**src/rtl/rv_pkg.sv**
```systemverilog
// Shared RISC-V core types and constants used by the fetch stage.
package rv_pkg;

    localparam int INSTR_WIDTH = 32;
    localparam int XLEN        = 32;
    localparam int PC_INCR     = 4;

    localparam logic [INSTR_WIDTH-1:0] NOP_INSTR = 32'h0000_0013;

    // One buffered instruction together with the address it was fetched from.
    typedef struct packed {
        logic [INSTR_WIDTH-1:0] instr;
        logic [XLEN-1:0]        pc;
    } fetch_entry_t;

endpackage

```
**src/rtl/instr_fetch_if.sv**
```systemverilog
// Instruction-memory bus: valid/ready request channel plus in-order response channel.
interface instr_fetch_if #(
    parameter int DATA_WIDTH = 32
);
    logic                  imem_req_valid;
    logic                  imem_req_ready;
    logic [DATA_WIDTH-1:0] imem_req_addr;
    logic                  imem_rsp_valid;
    logic [31:0]           imem_rsp_data;

    // Fetch stage side
    modport master (
        output imem_req_valid,
        output imem_req_addr,
        input  imem_req_ready,
        input  imem_rsp_valid,
        input  imem_rsp_data
    );

    // Instruction memory side
    modport slave (
        input  imem_req_valid,
        input  imem_req_addr,
        output imem_req_ready,
        output imem_rsp_valid,
        output imem_rsp_data
    );
endinterface

```
**src/rtl/fetch_queue.sv**
```systemverilog
// Small synchronous FIFO of fetched {instr, pc} entries; flush wins over push/pop.
module fetch_queue
    import rv_pkg::*;
#(
    parameter  int QUEUE_DEPTH = 2,
    localparam int PTR_W       = $clog2(QUEUE_DEPTH),
    localparam int CNT_W       = PTR_W + 1
) (
    input  logic               clk,
    input  logic               rst_n,
    input  logic               push,
    input  logic               pop,
    input  logic               flush,
    input  fetch_entry_t       din,
    output fetch_entry_t       head,
    output logic [CNT_W-1:0]   occupancy
);

    fetch_entry_t      entries_q [QUEUE_DEPTH];
    logic [PTR_W-1:0]  rd_ptr_q, rd_ptr_d;
    logic [PTR_W-1:0]  wr_ptr_q, wr_ptr_d;
    logic [CNT_W-1:0]  count_q, count_d;
    logic              pop_eff;
    logic              push_eff;

    // A pop on empty or a push on full (without a same-cycle pop) is ignored.
    assign pop_eff  = pop && (count_q != '0);
    assign push_eff = push && ((count_q != CNT_W'(QUEUE_DEPTH)) || pop_eff);

    // Pointer and count update; pointers wrap naturally since depth is a power of two.
    always_comb begin
        rd_ptr_d = rd_ptr_q;
        wr_ptr_d = wr_ptr_q;
        count_d  = count_q;
        if (flush) begin
            rd_ptr_d = '0;
            wr_ptr_d = '0;
            count_d  = '0;
        end else begin
            if (push_eff) wr_ptr_d = wr_ptr_q + PTR_W'(1);
            if (pop_eff)  rd_ptr_d = rd_ptr_q + PTR_W'(1);
            count_d = count_q + CNT_W'(push_eff) - CNT_W'(pop_eff);
        end
    end

    // Control state; reset leaves the queue empty.
    always_ff @(posedge clk or negedge rst_n) begin
        if (!rst_n) begin
            rd_ptr_q <= '0;
            wr_ptr_q <= '0;
            count_q  <= '0;
        end else begin
            rd_ptr_q <= rd_ptr_d;
            wr_ptr_q <= wr_ptr_d;
            count_q  <= count_d;
        end
    end

    // Entry storage; contents need no reset because the count gates visibility.
    always_ff @(posedge clk) begin
        if (push_eff && !flush) begin
            entries_q[wr_ptr_q] <= din;
        end
    end

    assign head      = entries_q[rd_ptr_q];
    assign occupancy = count_q;

endmodule

```
**src/rtl/instr_fetch.sv**
```systemverilog
// Fetch stage: issues sequential word requests, tracks in-flight responses,
// discards stale ones after a redirect, and presents {Instr, PC, PC+4} to decode.
module instr_fetch
    import rv_pkg::*;
#(
    parameter int                    DATA_WIDTH  = 32,
    parameter logic [DATA_WIDTH-1:0] RESET_PC    = 32'h0000_0000,
    parameter int                    QUEUE_DEPTH = 2
) (
    input  logic                  clk,
    input  logic                  rst_n,
    input  logic                  PCSrc,
    input  logic [DATA_WIDTH-1:0] PCTarget,
    instr_fetch_if.master         imem,
    output logic                  out_valid,
    input  logic                  out_ready,
    output logic [31:0]           Instr,
    output logic [DATA_WIDTH-1:0] PC,
    output logic [DATA_WIDTH-1:0] PCPlus4
);

    localparam int CNT_W = $clog2(QUEUE_DEPTH) + 1;

    logic [DATA_WIDTH-1:0] fetch_pc_q, fetch_pc_d;
    logic [DATA_WIDTH-1:0] rsp_pc_q, rsp_pc_d;
    logic [CNT_W-1:0]      outstanding_q, outstanding_d;
    logic [CNT_W-1:0]      kill_q, kill_d;
    logic                  run_q, run_d;

    logic [CNT_W-1:0]      occupancy;
    fetch_entry_t          head;
    fetch_entry_t          push_entry;
    logic [CNT_W:0]        inflight_total;
    logic                  credit_ok;
    logic                  req_fire;
    logic                  rsp_take;
    logic                  push;
    logic                  pop;
    logic [DATA_WIDTH-1:0] redirect_pc;
    logic                  unused_pctarget_lsbs;

    // Low address bits of the redirect target are don't-care.
    assign unused_pctarget_lsbs = ^PCTarget[1:0];
    assign redirect_pc          = {PCTarget[DATA_WIDTH-1:2], 2'b00};

    // Credits cover both in-flight requests (including doomed ones) and queued entries,
    // so a response always has a free slot when it arrives.
    assign inflight_total = {1'b0, outstanding_q} + {1'b0, occupancy};
    assign credit_ok      = inflight_total < (CNT_W+1)'(QUEUE_DEPTH);

    // run_q holds off the first request until one edge after reset release.
    assign imem.imem_req_valid = run_q && !PCSrc && credit_ok;
    assign imem.imem_req_addr  = fetch_pc_q;

    assign req_fire = imem.imem_req_valid && imem.imem_req_ready;
    assign rsp_take = imem.imem_rsp_valid && (outstanding_q != '0);
    assign push     = rsp_take && (kill_q == '0) && !PCSrc;
    assign pop      = out_valid && out_ready && !PCSrc;

    assign push_entry.instr = imem.imem_rsp_data;
    assign push_entry.pc    = rsp_pc_q;

    // Next-state for PCs and credit counters; a redirect overrides everything else.
    always_comb begin
        fetch_pc_d    = fetch_pc_q;
        rsp_pc_d      = rsp_pc_q;
        outstanding_d = outstanding_q;
        kill_d        = kill_q;
        run_d         = 1'b1;
        if (PCSrc) begin
            fetch_pc_d    = redirect_pc;
            rsp_pc_d      = redirect_pc;
            outstanding_d = outstanding_q - CNT_W'(rsp_take);
            kill_d        = outstanding_q - CNT_W'(rsp_take);
        end else begin
            if (req_fire) fetch_pc_d = fetch_pc_q + DATA_WIDTH'(PC_INCR);
            if (push)     rsp_pc_d   = rsp_pc_q + DATA_WIDTH'(PC_INCR);
            outstanding_d = outstanding_q + CNT_W'(req_fire) - CNT_W'(rsp_take);
            if (rsp_take && (kill_q != '0)) kill_d = kill_q - CNT_W'(1);
        end
    end

    // Fetch state registers; reset abandons everything in flight.
    always_ff @(posedge clk or negedge rst_n) begin
        if (!rst_n) begin
            fetch_pc_q    <= RESET_PC;
            rsp_pc_q      <= RESET_PC;
            outstanding_q <= '0;
            kill_q        <= '0;
            run_q         <= 1'b0;
        end else begin
            fetch_pc_q    <= fetch_pc_d;
            rsp_pc_q      <= rsp_pc_d;
            outstanding_q <= outstanding_d;
            kill_q        <= kill_d;
            run_q         <= run_d;
        end
    end

    fetch_queue #(
        .QUEUE_DEPTH (QUEUE_DEPTH)
    ) u_queue (
        .clk       (clk),
        .rst_n     (rst_n),
        .push      (push),
        .pop       (pop),
        .flush     (PCSrc),
        .din       (push_entry),
        .head      (head),
        .occupancy (occupancy)
    );

    // With an empty queue show a NOP at the next expected PC (RESET_PC under reset).
    assign out_valid = (occupancy != '0);
    assign Instr     = out_valid ? head.instr : NOP_INSTR;
    assign PC        = out_valid ? head.pc    : rsp_pc_q;
    assign PCPlus4   = PC + DATA_WIDTH'(PC_INCR);

endmodule
```
**src/flat_wrapper.sv**
```systemverilog
// flat-port wrapper written by rule: the top's interface ports become plain ports
module instr_fetch_flat import rv_pkg::*;
#(
    parameter int                    DATA_WIDTH  = 32,
    parameter logic [DATA_WIDTH-1:0] RESET_PC    = 32'h0000_0000,
    parameter int                    QUEUE_DEPTH = 2
)
  (clk, rst_n, PCSrc, PCTarget, out_valid, out_ready, Instr, PC, PCPlus4, imem_imem_req_valid, imem_imem_req_addr, imem_imem_req_ready, imem_imem_rsp_valid, imem_imem_rsp_data);
  instr_fetch_if #(.DATA_WIDTH(DATA_WIDTH)) imem_i ();
  input  logic clk;
  input  logic rst_n;
  input  logic PCSrc;
  input  logic [DATA_WIDTH-1:0] PCTarget;
  output logic out_valid;
  input  logic out_ready;
  output logic [31:0] Instr;
  output logic [DATA_WIDTH-1:0] PC;
  output logic [DATA_WIDTH-1:0] PCPlus4;
  output wire logic [$bits(imem_i.imem_req_valid)-1:0] imem_imem_req_valid;
  output wire logic [$bits(imem_i.imem_req_addr)-1:0] imem_imem_req_addr;
  input wire logic [$bits(imem_i.imem_req_ready)-1:0] imem_imem_req_ready;
  input wire logic [$bits(imem_i.imem_rsp_valid)-1:0] imem_imem_rsp_valid;
  input wire logic [$bits(imem_i.imem_rsp_data)-1:0] imem_imem_rsp_data;
  assign imem_imem_req_valid = imem_i.imem_req_valid;
  assign imem_imem_req_addr = imem_i.imem_req_addr;
  assign imem_i.imem_req_ready = imem_imem_req_ready;
  assign imem_i.imem_rsp_valid = imem_imem_rsp_valid;
  assign imem_i.imem_rsp_data = imem_imem_rsp_data;
  instr_fetch #(.DATA_WIDTH(DATA_WIDTH), .RESET_PC(RESET_PC), .QUEUE_DEPTH(QUEUE_DEPTH)) u_core (.clk(clk), .rst_n(rst_n), .PCSrc(PCSrc), .PCTarget(PCTarget), .imem(imem_i), .out_valid(out_valid), .out_ready(out_ready), .Instr(Instr), .PC(PC), .PCPlus4(PCPlus4));
endmodule
```
**config.mk**
```make
export PLATFORM = ihp-sg13g2
export DESIGN_NAME = instr_fetch_flat
export DESIGN_NICKNAME = d
export VERILOG_FILES = /design/src/rtl/rv_pkg.sv /design/src/rtl/instr_fetch_if.sv /design/src/rtl/fetch_queue.sv /design/src/rtl/instr_fetch.sv /design/src/flat_wrapper.sv
export SDC_FILE = /design/constraint.sdc
export NUM_CORES = 1
export LEC_CHECK = 0
export ABC_CLOCK_PERIOD_IN_PS = 2800
export BUFFER_PORTS_ARGS = -buffer_cell sg13g2_buf_2
export CAP_MARGIN = 10
export CORE_ASPECT_RATIO = 1.75
export CORE_MARGIN = 20
export CORE_UTILIZATION = 25
export DETAILED_ROUTE_END_ITERATION = 8
export HOLD_SLACK_MARGIN = 0.06
export PLACE_DENSITY = 0.54
export REMOVE_ABC_BUFFERS = 1
export SLEW_MARGIN = 30
export SYNTH_ARGS = -nofsm -noshare
export SYNTH_HDL_FRONTEND = slang
export SYNTH_HIERARCHICAL = 1
export SYNTH_SLANG_ARGS = --single-unit
```
**constraint.sdc**
```tcl
create_clock -name clk -period 2.8 [get_ports clk]
set_input_delay 0.28 -clock clk [delete_from_list [all_inputs] [get_ports clk]]
set_output_delay 0.28 -clock clk [all_outputs]
set_load 0.02 [all_outputs]
```
# Word level (Yosys, flattened, before mapping)
# Memories as Yosys holds them, arrays and structs flattened.
# Cells that the tools add are included.
[totals] memories=1 ff_bits=73 elab_cells=62 mem_bits_rw=128
[mem_list] name="u_core.u_queue.entries_q" words=2 word_bits=64 rd=1 rd_ports_with_merged_regs=0 wr=1 line_no="fetch_queue.sv:19" rtl="fetch_entry_t entries_q [QUEUE_DEPTH];"
[classes] eq_ne=1 n_addsub=12 order_cmp=1 reduce_logical=23 mux=16
[ops] op="$mux W32" n=6
[ops] op="$add A32 B3 Y32 const B" n=3
[ops] op="$reduce_bool A2 Y1" n=8
[ops] op="$logic_and A1 B1 Y1" n=12
[ops] op="$mux W2" n=4
[ops] op="$mux W1" n=6
[ops] op="$sub A2 B1 Y2" n=3
[ops] op="$add A2 B1 Y2" n=2
[ops] op="$add A2 B2 Y3" n=1
[ops] op="$lt A3 B2 Y1 const B" n=1
[ops] op="$add A1 B1 Y1 const B" n=2
[ops] op="$logic_not A2 Y1" n=1
[ops] op="$ne A2 B2 Y1 const B" n=1
[ops] op="$sub A2 B1 Y2 const B" n=1
[ops] op="$logic_not A1 Y1" n=1
[ops] op="$logic_or A1 B1 Y1" n=1

# Longest topological paths before layout
# Gate-level depths: netlist of the first run.
[depth] ltp_word=9 depth_mapped=11

# By module
# The synthesis of the first run kept the hierarchy.
[by_module_without_submodules] mod="fetch_queue" area_per_inst_um2=10688.6 cells_per_inst=370 seq_area_each_um2=6466.5 instances=1
[by_module_without_submodules] mod="instr_fetch" area_per_inst_um2=8863.2 cells_per_inst=610 seq_area_each_um2=3184.3 instances=1

# Least setup slack after synthesis of the first run
# No wires, ideal clock.
[synth_path] path_type="register to output" start="register u_core.u_queue.rd_ptr_q" end="output PCPlus4[19]" path_slack_ps=877 t_arrival_ps=1643 path_buffers=4 t_required_ps=2520 stages_incl_launch_ff=12 path_cell_list="dfrbpq_1 > buf_2 > buf_1 > mux2_1 > and2_1 > mux2_1 > and4_1 > buf_1 > and3_1 > buf_1 > and3_1 > xor2_1"
[synth_lines] element="start, declared" line_no="fetch_queue.sv:20" rtl="logic [PTR_W-1:0] rd_ptr_q, rd_ptr_d;"
[synth_lines] element="start signal, assigned" line_no="fetch_queue.sv:53" rtl="rd_ptr_q <= rd_ptr_d;"
[synth_lines] element="end, declared" line_no="flat_wrapper.sv:18" rtl="output logic [DATA_WIDTH-1:0] PCPlus4;"

==> flow_summary.yaml, run 1 <==
detailed_routing:
  finalWirelength_um: 44000
  drt_iter0_drc: 308
  dr_total_vias: 8122
  route.detailed.drc: 0
  viasPerCell: 5.89
  first_pass_iters: 4
  wire_per_inst_um: 31.9
  postRouteAntennaNets: 0
pwr:
  ir_worst_vdd_mv: 2.71
  pwr_density_cell_mw_per_mm2: 407
  leakagePower_nw: 3470
timing:
  tns_ns: 0
  skew_ns: 0.00478
  slew_headroom_pct: 74.6
  setup_viol: 0
  maxSlewViolCount: 0
  worst_slack_ns: 0.253
  fmax_mhz: 393
  fin_crit_ns: 2.55
  rsz0062_at_grt: "false"
  worst_slew_pin_slew_ns: 0.637
  timing.hold.ws_ns: 0.165
  drv_fanout: 1
  timing.final.crit_share_pct: 91.0
  hold_viol_final: 0
logic_synthesis:
  synth_warnings: 5
  ys.flop_type: "dfrbpq_1"
  synth_cell_types: 38
  avgSynthCellArea_um2: 20.0
  netlist_area_mm2: 0.0196
  ys_seq_area_share_pct: 49.4
  syn_inst: 980
  ys_ff_latch: 197
grt:
  grtUsageTotal_pct: 5.63
  grt-ovfl-total: 0
  grt_max_degree: 17
  antenna_found_initial: 0
  grt_pass1_vias: 8601
  grt_pass1_wl_um: 64500
die:
  fp.dieH_um: 410
  die_w_um: 251
  ios: 200
  rows: 97
  taps: 0
  die_area_mm2: 0.103
  core_area_mm2: 0.0774
  initial_core_util_pct: 25.2
run_status:
  status: "finished, violations left"
  violations: "max-fanout violations"
clock_network:
  cts_tree: "built"
  cts_sinks: 197
  clockRootBuffer: "buf_16"
  clock_path_buffers: 3
  clkSlewWorstSetupHoldPaths_ns: 0.02
  htree_levels: 5
  clock_latency_ns: 0.29
  cts_setup_buffers: 0
  hold_buffers: 0
  cts_buffers: 49
placed_design:
  dp_hpwl_um: 35400
  pre_cts_ws_ns: 0.493
  io_buffers: 195
  gp_congestion: 0.522
  placed_cells: 1326
final_layout:
  num_antenna_cells: 0
  n_fill_cell: 5025
  seq_area_mm2: 0.00965
  drive_gt1_share_pct: 19.4
  fin_nets: 1447
  final_common_cell: "mux2_1"
  post-route-util_pct: 31.4
  final_cell_mix: "mux2_1 (232), buf_2 (206), dfrbpq_1 (197), tiehi (129), buf_1 (80)"
  final_cells: 1380
  multi_input_area_mm2: 0.00887
  syn_to_final_growth_pct: 24.3
worst_setup_path:
  arrival_ns: 2.27
  r2r_setup_slack_ns: 0.63
  worstPathRequired_ns: 2.52
  cp-start-kind: "flop"
  crit_path_end_kind: "output pin"
  worstSetupPathType: "flop to output pin"
  cp_max_fo: 8
job:
  drv_cap: 0
min_path:
  min_path_type: "input pin to flop"
[Yosys cell counts, drive strengths merged (17+ instances only)]
| master | number | share of area [%] |
|---|---|---|
| dfrbpq | 197 | 49 |
| buf | 73 | 4.7 |
| a21oi | 17 | 0.79 |
| nand4 | 31 | 1.7 |
| o21ai | 57 | 2.6 |
| nand2b | 17 | 0.82 |
| nand3b | 17 | 1.1 |
| mux2 | 234 | 22 |
| nor2 | 27 | 1.0 |
| and2 | 57 | 2.6 |
| xor2 | 36 | 2.7 |
| xnor2 | 18 | 1.3 |
| nand3 | 39 | 1.8 |
| nand2 | 71 | 2.6 |
[critical path, stage by stage (launching register included)]
cell	delay [ns]
dfrbpq_1	0.21
buf_2	0.17
buf_2	0.19
mux2_1	0.15
nand3_1	0.11
a221oi_1	0.42
nand4_1	0.33
nand3b_1	0.17
xnor2_1	0.10
buf_2	0.10
[final cells by class]
cell class                      instances  share of cell area, %
Clock buffer                           49                   9.14
Clock inverter                          5                  0.112
Inverter                               15                  0.388
Multi-Input combinational cell        692                   36.5
Sequential cell                       197                   39.7
Tie cell                              135                   4.03
Timing Repair Buffer                  287                   10.1
[routing by layer]
metal / GRT usage (%) / vias to the layer above / routed length, µm
Metal1: - / 4253 / -
Metal3: 8.79 / 141 / 19400
Metal2: 14.1 / 3728 / 23400
Metal5: 0 / - / 0
Metal4: 0.172 / 0 / 1120
[cells by family after synthesis]
logic type / synth area share, %
buffers and inverters: 5.20
AO/OA/AOI/OAI: 4.48
multiplexers: 21.7
other: 0.111
AND/OR/NAND/NOR: 15.1
XOR/XNOR: 4.01
flip-flops: 49.4
[registers in the layout, summed over array words and instances (netlist names)]
| name | count |
|---|---|
| u_core/u_queue/rd_ptr_q | 1 |
| u_core/u_queue/wr_ptr_q | 1 |
| u_core/rsp_pc_q | 30 |
| u_core/outstanding_q | 2 |
| u_core/u_queue/occupancy | 2 |
| u_core/run_q | 1 |
| u_core/imem.imem_req_addr | 30 |
| u_core/u_queue/entries_q | 128 |
| u_core/kill_q | 2 |
[metrics by stage]
step	instance area [µm²]	power (W)
finish	24300	0.00988
global route	24300	0.0103
CTS	24300	0.00999
detailed placement	22100	0.00636
global placement	22100	0.00632
floorplan	19600	0.00586
[path summary, 6_finish.rpt]
| kind | cells after the start | to | from |
|---|---|---|---|
| worst max-delay path | 9 | PCPlus4[31] | u_core/u_queue/rd_ptr_q$_DFFE_PN0P_ |
| worst min-delay path | 3 | u_core/rsp_pc_q[26]$_DFFE_PN0P_ | PCTarget[26] |
| worst max register to register | 8 | u_core/u_queue/entries_q[1][55]$_DFFE_PP_ | u_core/u_queue/occupancy[0]$_DFF_PN0_ |
| worst min register to register | 1 | u_core/u_queue/entries_q[0][38]$_DFFE_PP_ | u_core/u_queue/entries_q[0][38]$_DFFE_PP_ |
| max in group asynchronous | 4 | u_core/rsp_pc_q[18]$_DFFE_PN0P_ | rst_n |
| min in group asynchronous | 1 | u_core/outstanding_q[1]$_DFF_PN0_ | rst_n |
[where the power goes]
part | internal, W | total, W | switching, W
Clock | 0.00254 | 0.00357 | 0.00103
Combinational | 0.000762 | 0.00138 | 0.000615
Sequential | 0.00467 | 0.00493 | 0.000262
Total | 0.00797 | 0.00988 | 0.00191
[timing repair]
item | CTS | global route
setup endpoints to repair | 0 | 2
gates resized for setup | 0 | 1
endpoints found under the hold margin | 0 | 0
(Power assumes the default switching activity.)
==> inputs of run 2 (changes only) <==
--- a/config.mk
+++ b/config.mk
@@ -10,10 +10,10 @@
 export CAP_MARGIN = 10
 export CORE_ASPECT_RATIO = 1.75
 export CORE_MARGIN = 20
-export CORE_UTILIZATION = 25
+export CORE_UTILIZATION = 55
 export DETAILED_ROUTE_END_ITERATION = 8
 export HOLD_SLACK_MARGIN = 0.06
-export PLACE_DENSITY = 0.54
+export PLACE_DENSITY = 0.92
 export REMOVE_ABC_BUFFERS = 1
 export SLEW_MARGIN = 30
 export SYNTH_ARGS = -nofsm -noshare
==> flow_summary.yaml, run 2 (same netlist as run 1, synthesis figures left out) <==
job:
  drv_cap: 0
clock_network:
  htree_levels: 5
  clock_latency_ns: 0.38
  clockRootBuffer: "buf_8"
  clkSlewWorstSetupHoldPaths_ns: 0.03
  cts_tree: "built"
  cts_sinks: 197
  cts_buffers: 49
  clock_path_buffers: 3
grt:
  antenna_found_initial: 0
  grt_max_degree: 17
  grt-ovfl-total: 0
  grtUsageTotal_pct: 10.0
  grt_pass1_wl_um: 60900
  grt_pass1_vias: 8436
worst_setup_path:
  cp_max_fo: 8
  r2r_start: "u_core/outstanding_q[0]$_DFF_PN0_"
  r2r_cells: 7
  arrival_ns: 2.33
  worstPathRequired_ns: 2.52
  r2r_end: "u_core/u_queue/entries_q[1][44]$_DFFE_PP_"
  r2r_setup_slack_ns: 0.57
  worstSetupPathType: "flop to output pin"
  cp-start-kind: "flop"
  crit_path_end_kind: "output pin"
final_layout:
  fin_nets: 1443
  final_common_cell: "mux2_1"
  syn_to_final_growth_pct: 20.5
  final_cell_mix: "mux2_1 (232), buf_2 (201), dfrbpq_1 (197), tiehi (129), buf_1 (81)"
  num_antenna_cells: 0
  drive_gt1_share_pct: 19.0
  post-route-util_pct: 67.5
  seq_area_mm2: 0.00965
  largest_register_ffs: 128
  n_fill_cell: 1568
  regMostFlops: "u_core/u_queue/entries_q"
  multi_input_area_mm2: 0.00887
die:
  ios: 200
  rows: 65
  die_area_mm2: 0.0528
  core_area_mm2: 0.0349
  fp.dieH_um: 289
  initial_core_util_pct: 56.0
  die_w_um: 183
  taps: 0
placed_design:
  gp_congestion: 0.569
  dp_hpwl_um: 31000
  io_buffers: 195
  pre_cts_ws_ns: 0.453
detailed_routing:
  viasPerCell: 6.08
  drt_iter0_drc: 487
  finalWirelength_um: 40000
  postRouteAntennaNets: 0
  route.detailed.drc: 0
  wire_per_inst_um: 29.0
  first_pass_iters: 5
  dr_total_vias: 8362
run_status:
  violations: "max-fanout violations"
  status: "finished, violations left"
timing:
  fmax_mhz: 384
  worst_slack_ns: 0.195
  setup_viol: 0
  skew_ns: 0.0124
  hold_viol_final: 0
  timing.final.crit_share_pct: 93.1
  worst_slew_pin_slew_ns: 0.492
  slew_headroom_pct: 80.4
  rsz0062_at_grt: "false"
  drv_fanout: 1
  fin_crit_ns: 2.61
  maxSlewViolCount: 0
min_path:
  whs_endpoint: "u_core/rsp_pc_q[16]$_DFFE_PN0P_"
  whs_path_depth: 3
  min_from: "PCTarget[16]"
  min_path_type: "input pin to flop"
pwr:
  leakagePower_nw: 883
  ir_worst_vdd_mv: 4.42
  pwr_density_cell_mw_per_mm2: 378
==> run 2: changes by cell type in the layout (fill, tap and decap cells not counted) <==
cell | before | now
buf_1 | 80 | 81
buf_4 | 1 | 0
buf_16 | 49 | 16
buf_2 | 206 | 201
dlygate4sd3_1 | 0 | 1
buf_8 | 0 | 33
==> run 2: timing repair <==
| action | 4_1_cts | 5_1_grt |
|---|---|---|
| hold endpoints to repair | 0 | 1 |
| resized for setup | 0 | 2 |
| setup buffers | 2 | 1 |
| endpoints found under the setup margin | 1 | 9 |
| pin swaps | 1 | 1 |
| hold buffers | 0 | 1 |
==> run 2: power by group <==
group	total (W)	internal, W	switching, W
combinational	0.00138	0.000760	0.000624
clock	0.00256	0.00170	0.000862
sequential	0.00494	0.00466	0.000281
total	0.00889	0.00712	0.00177
==> run 2: layout make-up <==
| cell class | instances | area share, % |
|---|---|---|
| Multi-Input combinational cell | 692 | 37.7 |
| Sequential cell | 197 | 41.0 |
| Clock inverter | 5 | 0.116 |
| Tie cell | 135 | 4.16 |
| Inverter | 15 | 0.401 |
| Clock buffer | 49 | 6.39 |
| Timing Repair Buffer | 283 | 10.3 |
==> run 2: worst max-delay path by stage <==
stage                                          startpoint                                       end  slack [ns]  cells past startpoint
floorplan                             imem_imem_rsp_valid  u_core/u_queue/entries_q[0][0]$_DFFE_PP_       -0.12                      5
global placement      u_core/u_queue/rd_ptr_q$_DFFE_PN0P_                               PCPlus4[31]        0.54                     10
detailed placement    u_core/u_queue/rd_ptr_q$_DFFE_PN0P_                               PCPlus4[30]        0.45                     10
CTS                 u_core/u_queue/occupancy[0]$_DFF_PN0_                               PCPlus4[28]        0.05                      9
global route          u_core/u_queue/rd_ptr_q$_DFFE_PN0P_                               PCPlus4[26]       0.008                      9
finish                u_core/u_queue/rd_ptr_q$_DFFE_PN0P_                               PCPlus4[31]        0.19                     10
==> run 2: metal layers <==
layer / up-vias / wire (µm) / global-route usage, %
Metal4: 4 / 2390 / 0.721
Metal5: - / 9 / 0
Metal2: 3818 / 22200 / 27.8
Metal1: 4245 / - / -
Metal3: 295 / 15300 / 13.2
==> run 2: critical path: stages (launching register included) <==
cell and delay, ns:
dfrbpq_1 0.32, buf_2 0.21, buf_2 0.19, mux2_1 0.16, nand3_1 0.12, a221oi_1 0.28, nand4_1 0.18, buf_2 0.13
nand3b_1 0.13, xnor2_1 0.11, buf_2 0.11
==> run 2: through the flow <==
step           power (W)  area (µm²)  cells  TNS (ns)  hold WS (ns)
5_1_grt          0.00918       23600   1376         0        0.0618
2_1_floorplan    0.00586       19600   1039    -15.04         0.290
3_3_place_gp     0.00627       22000   1318         0         0.308
4_1_cts          0.00892       23500   1374         0        0.0600
3_5_place_dp     0.00633       22000   1318         0         0.309
6_report         0.00889       23600   1376         0        0.0847
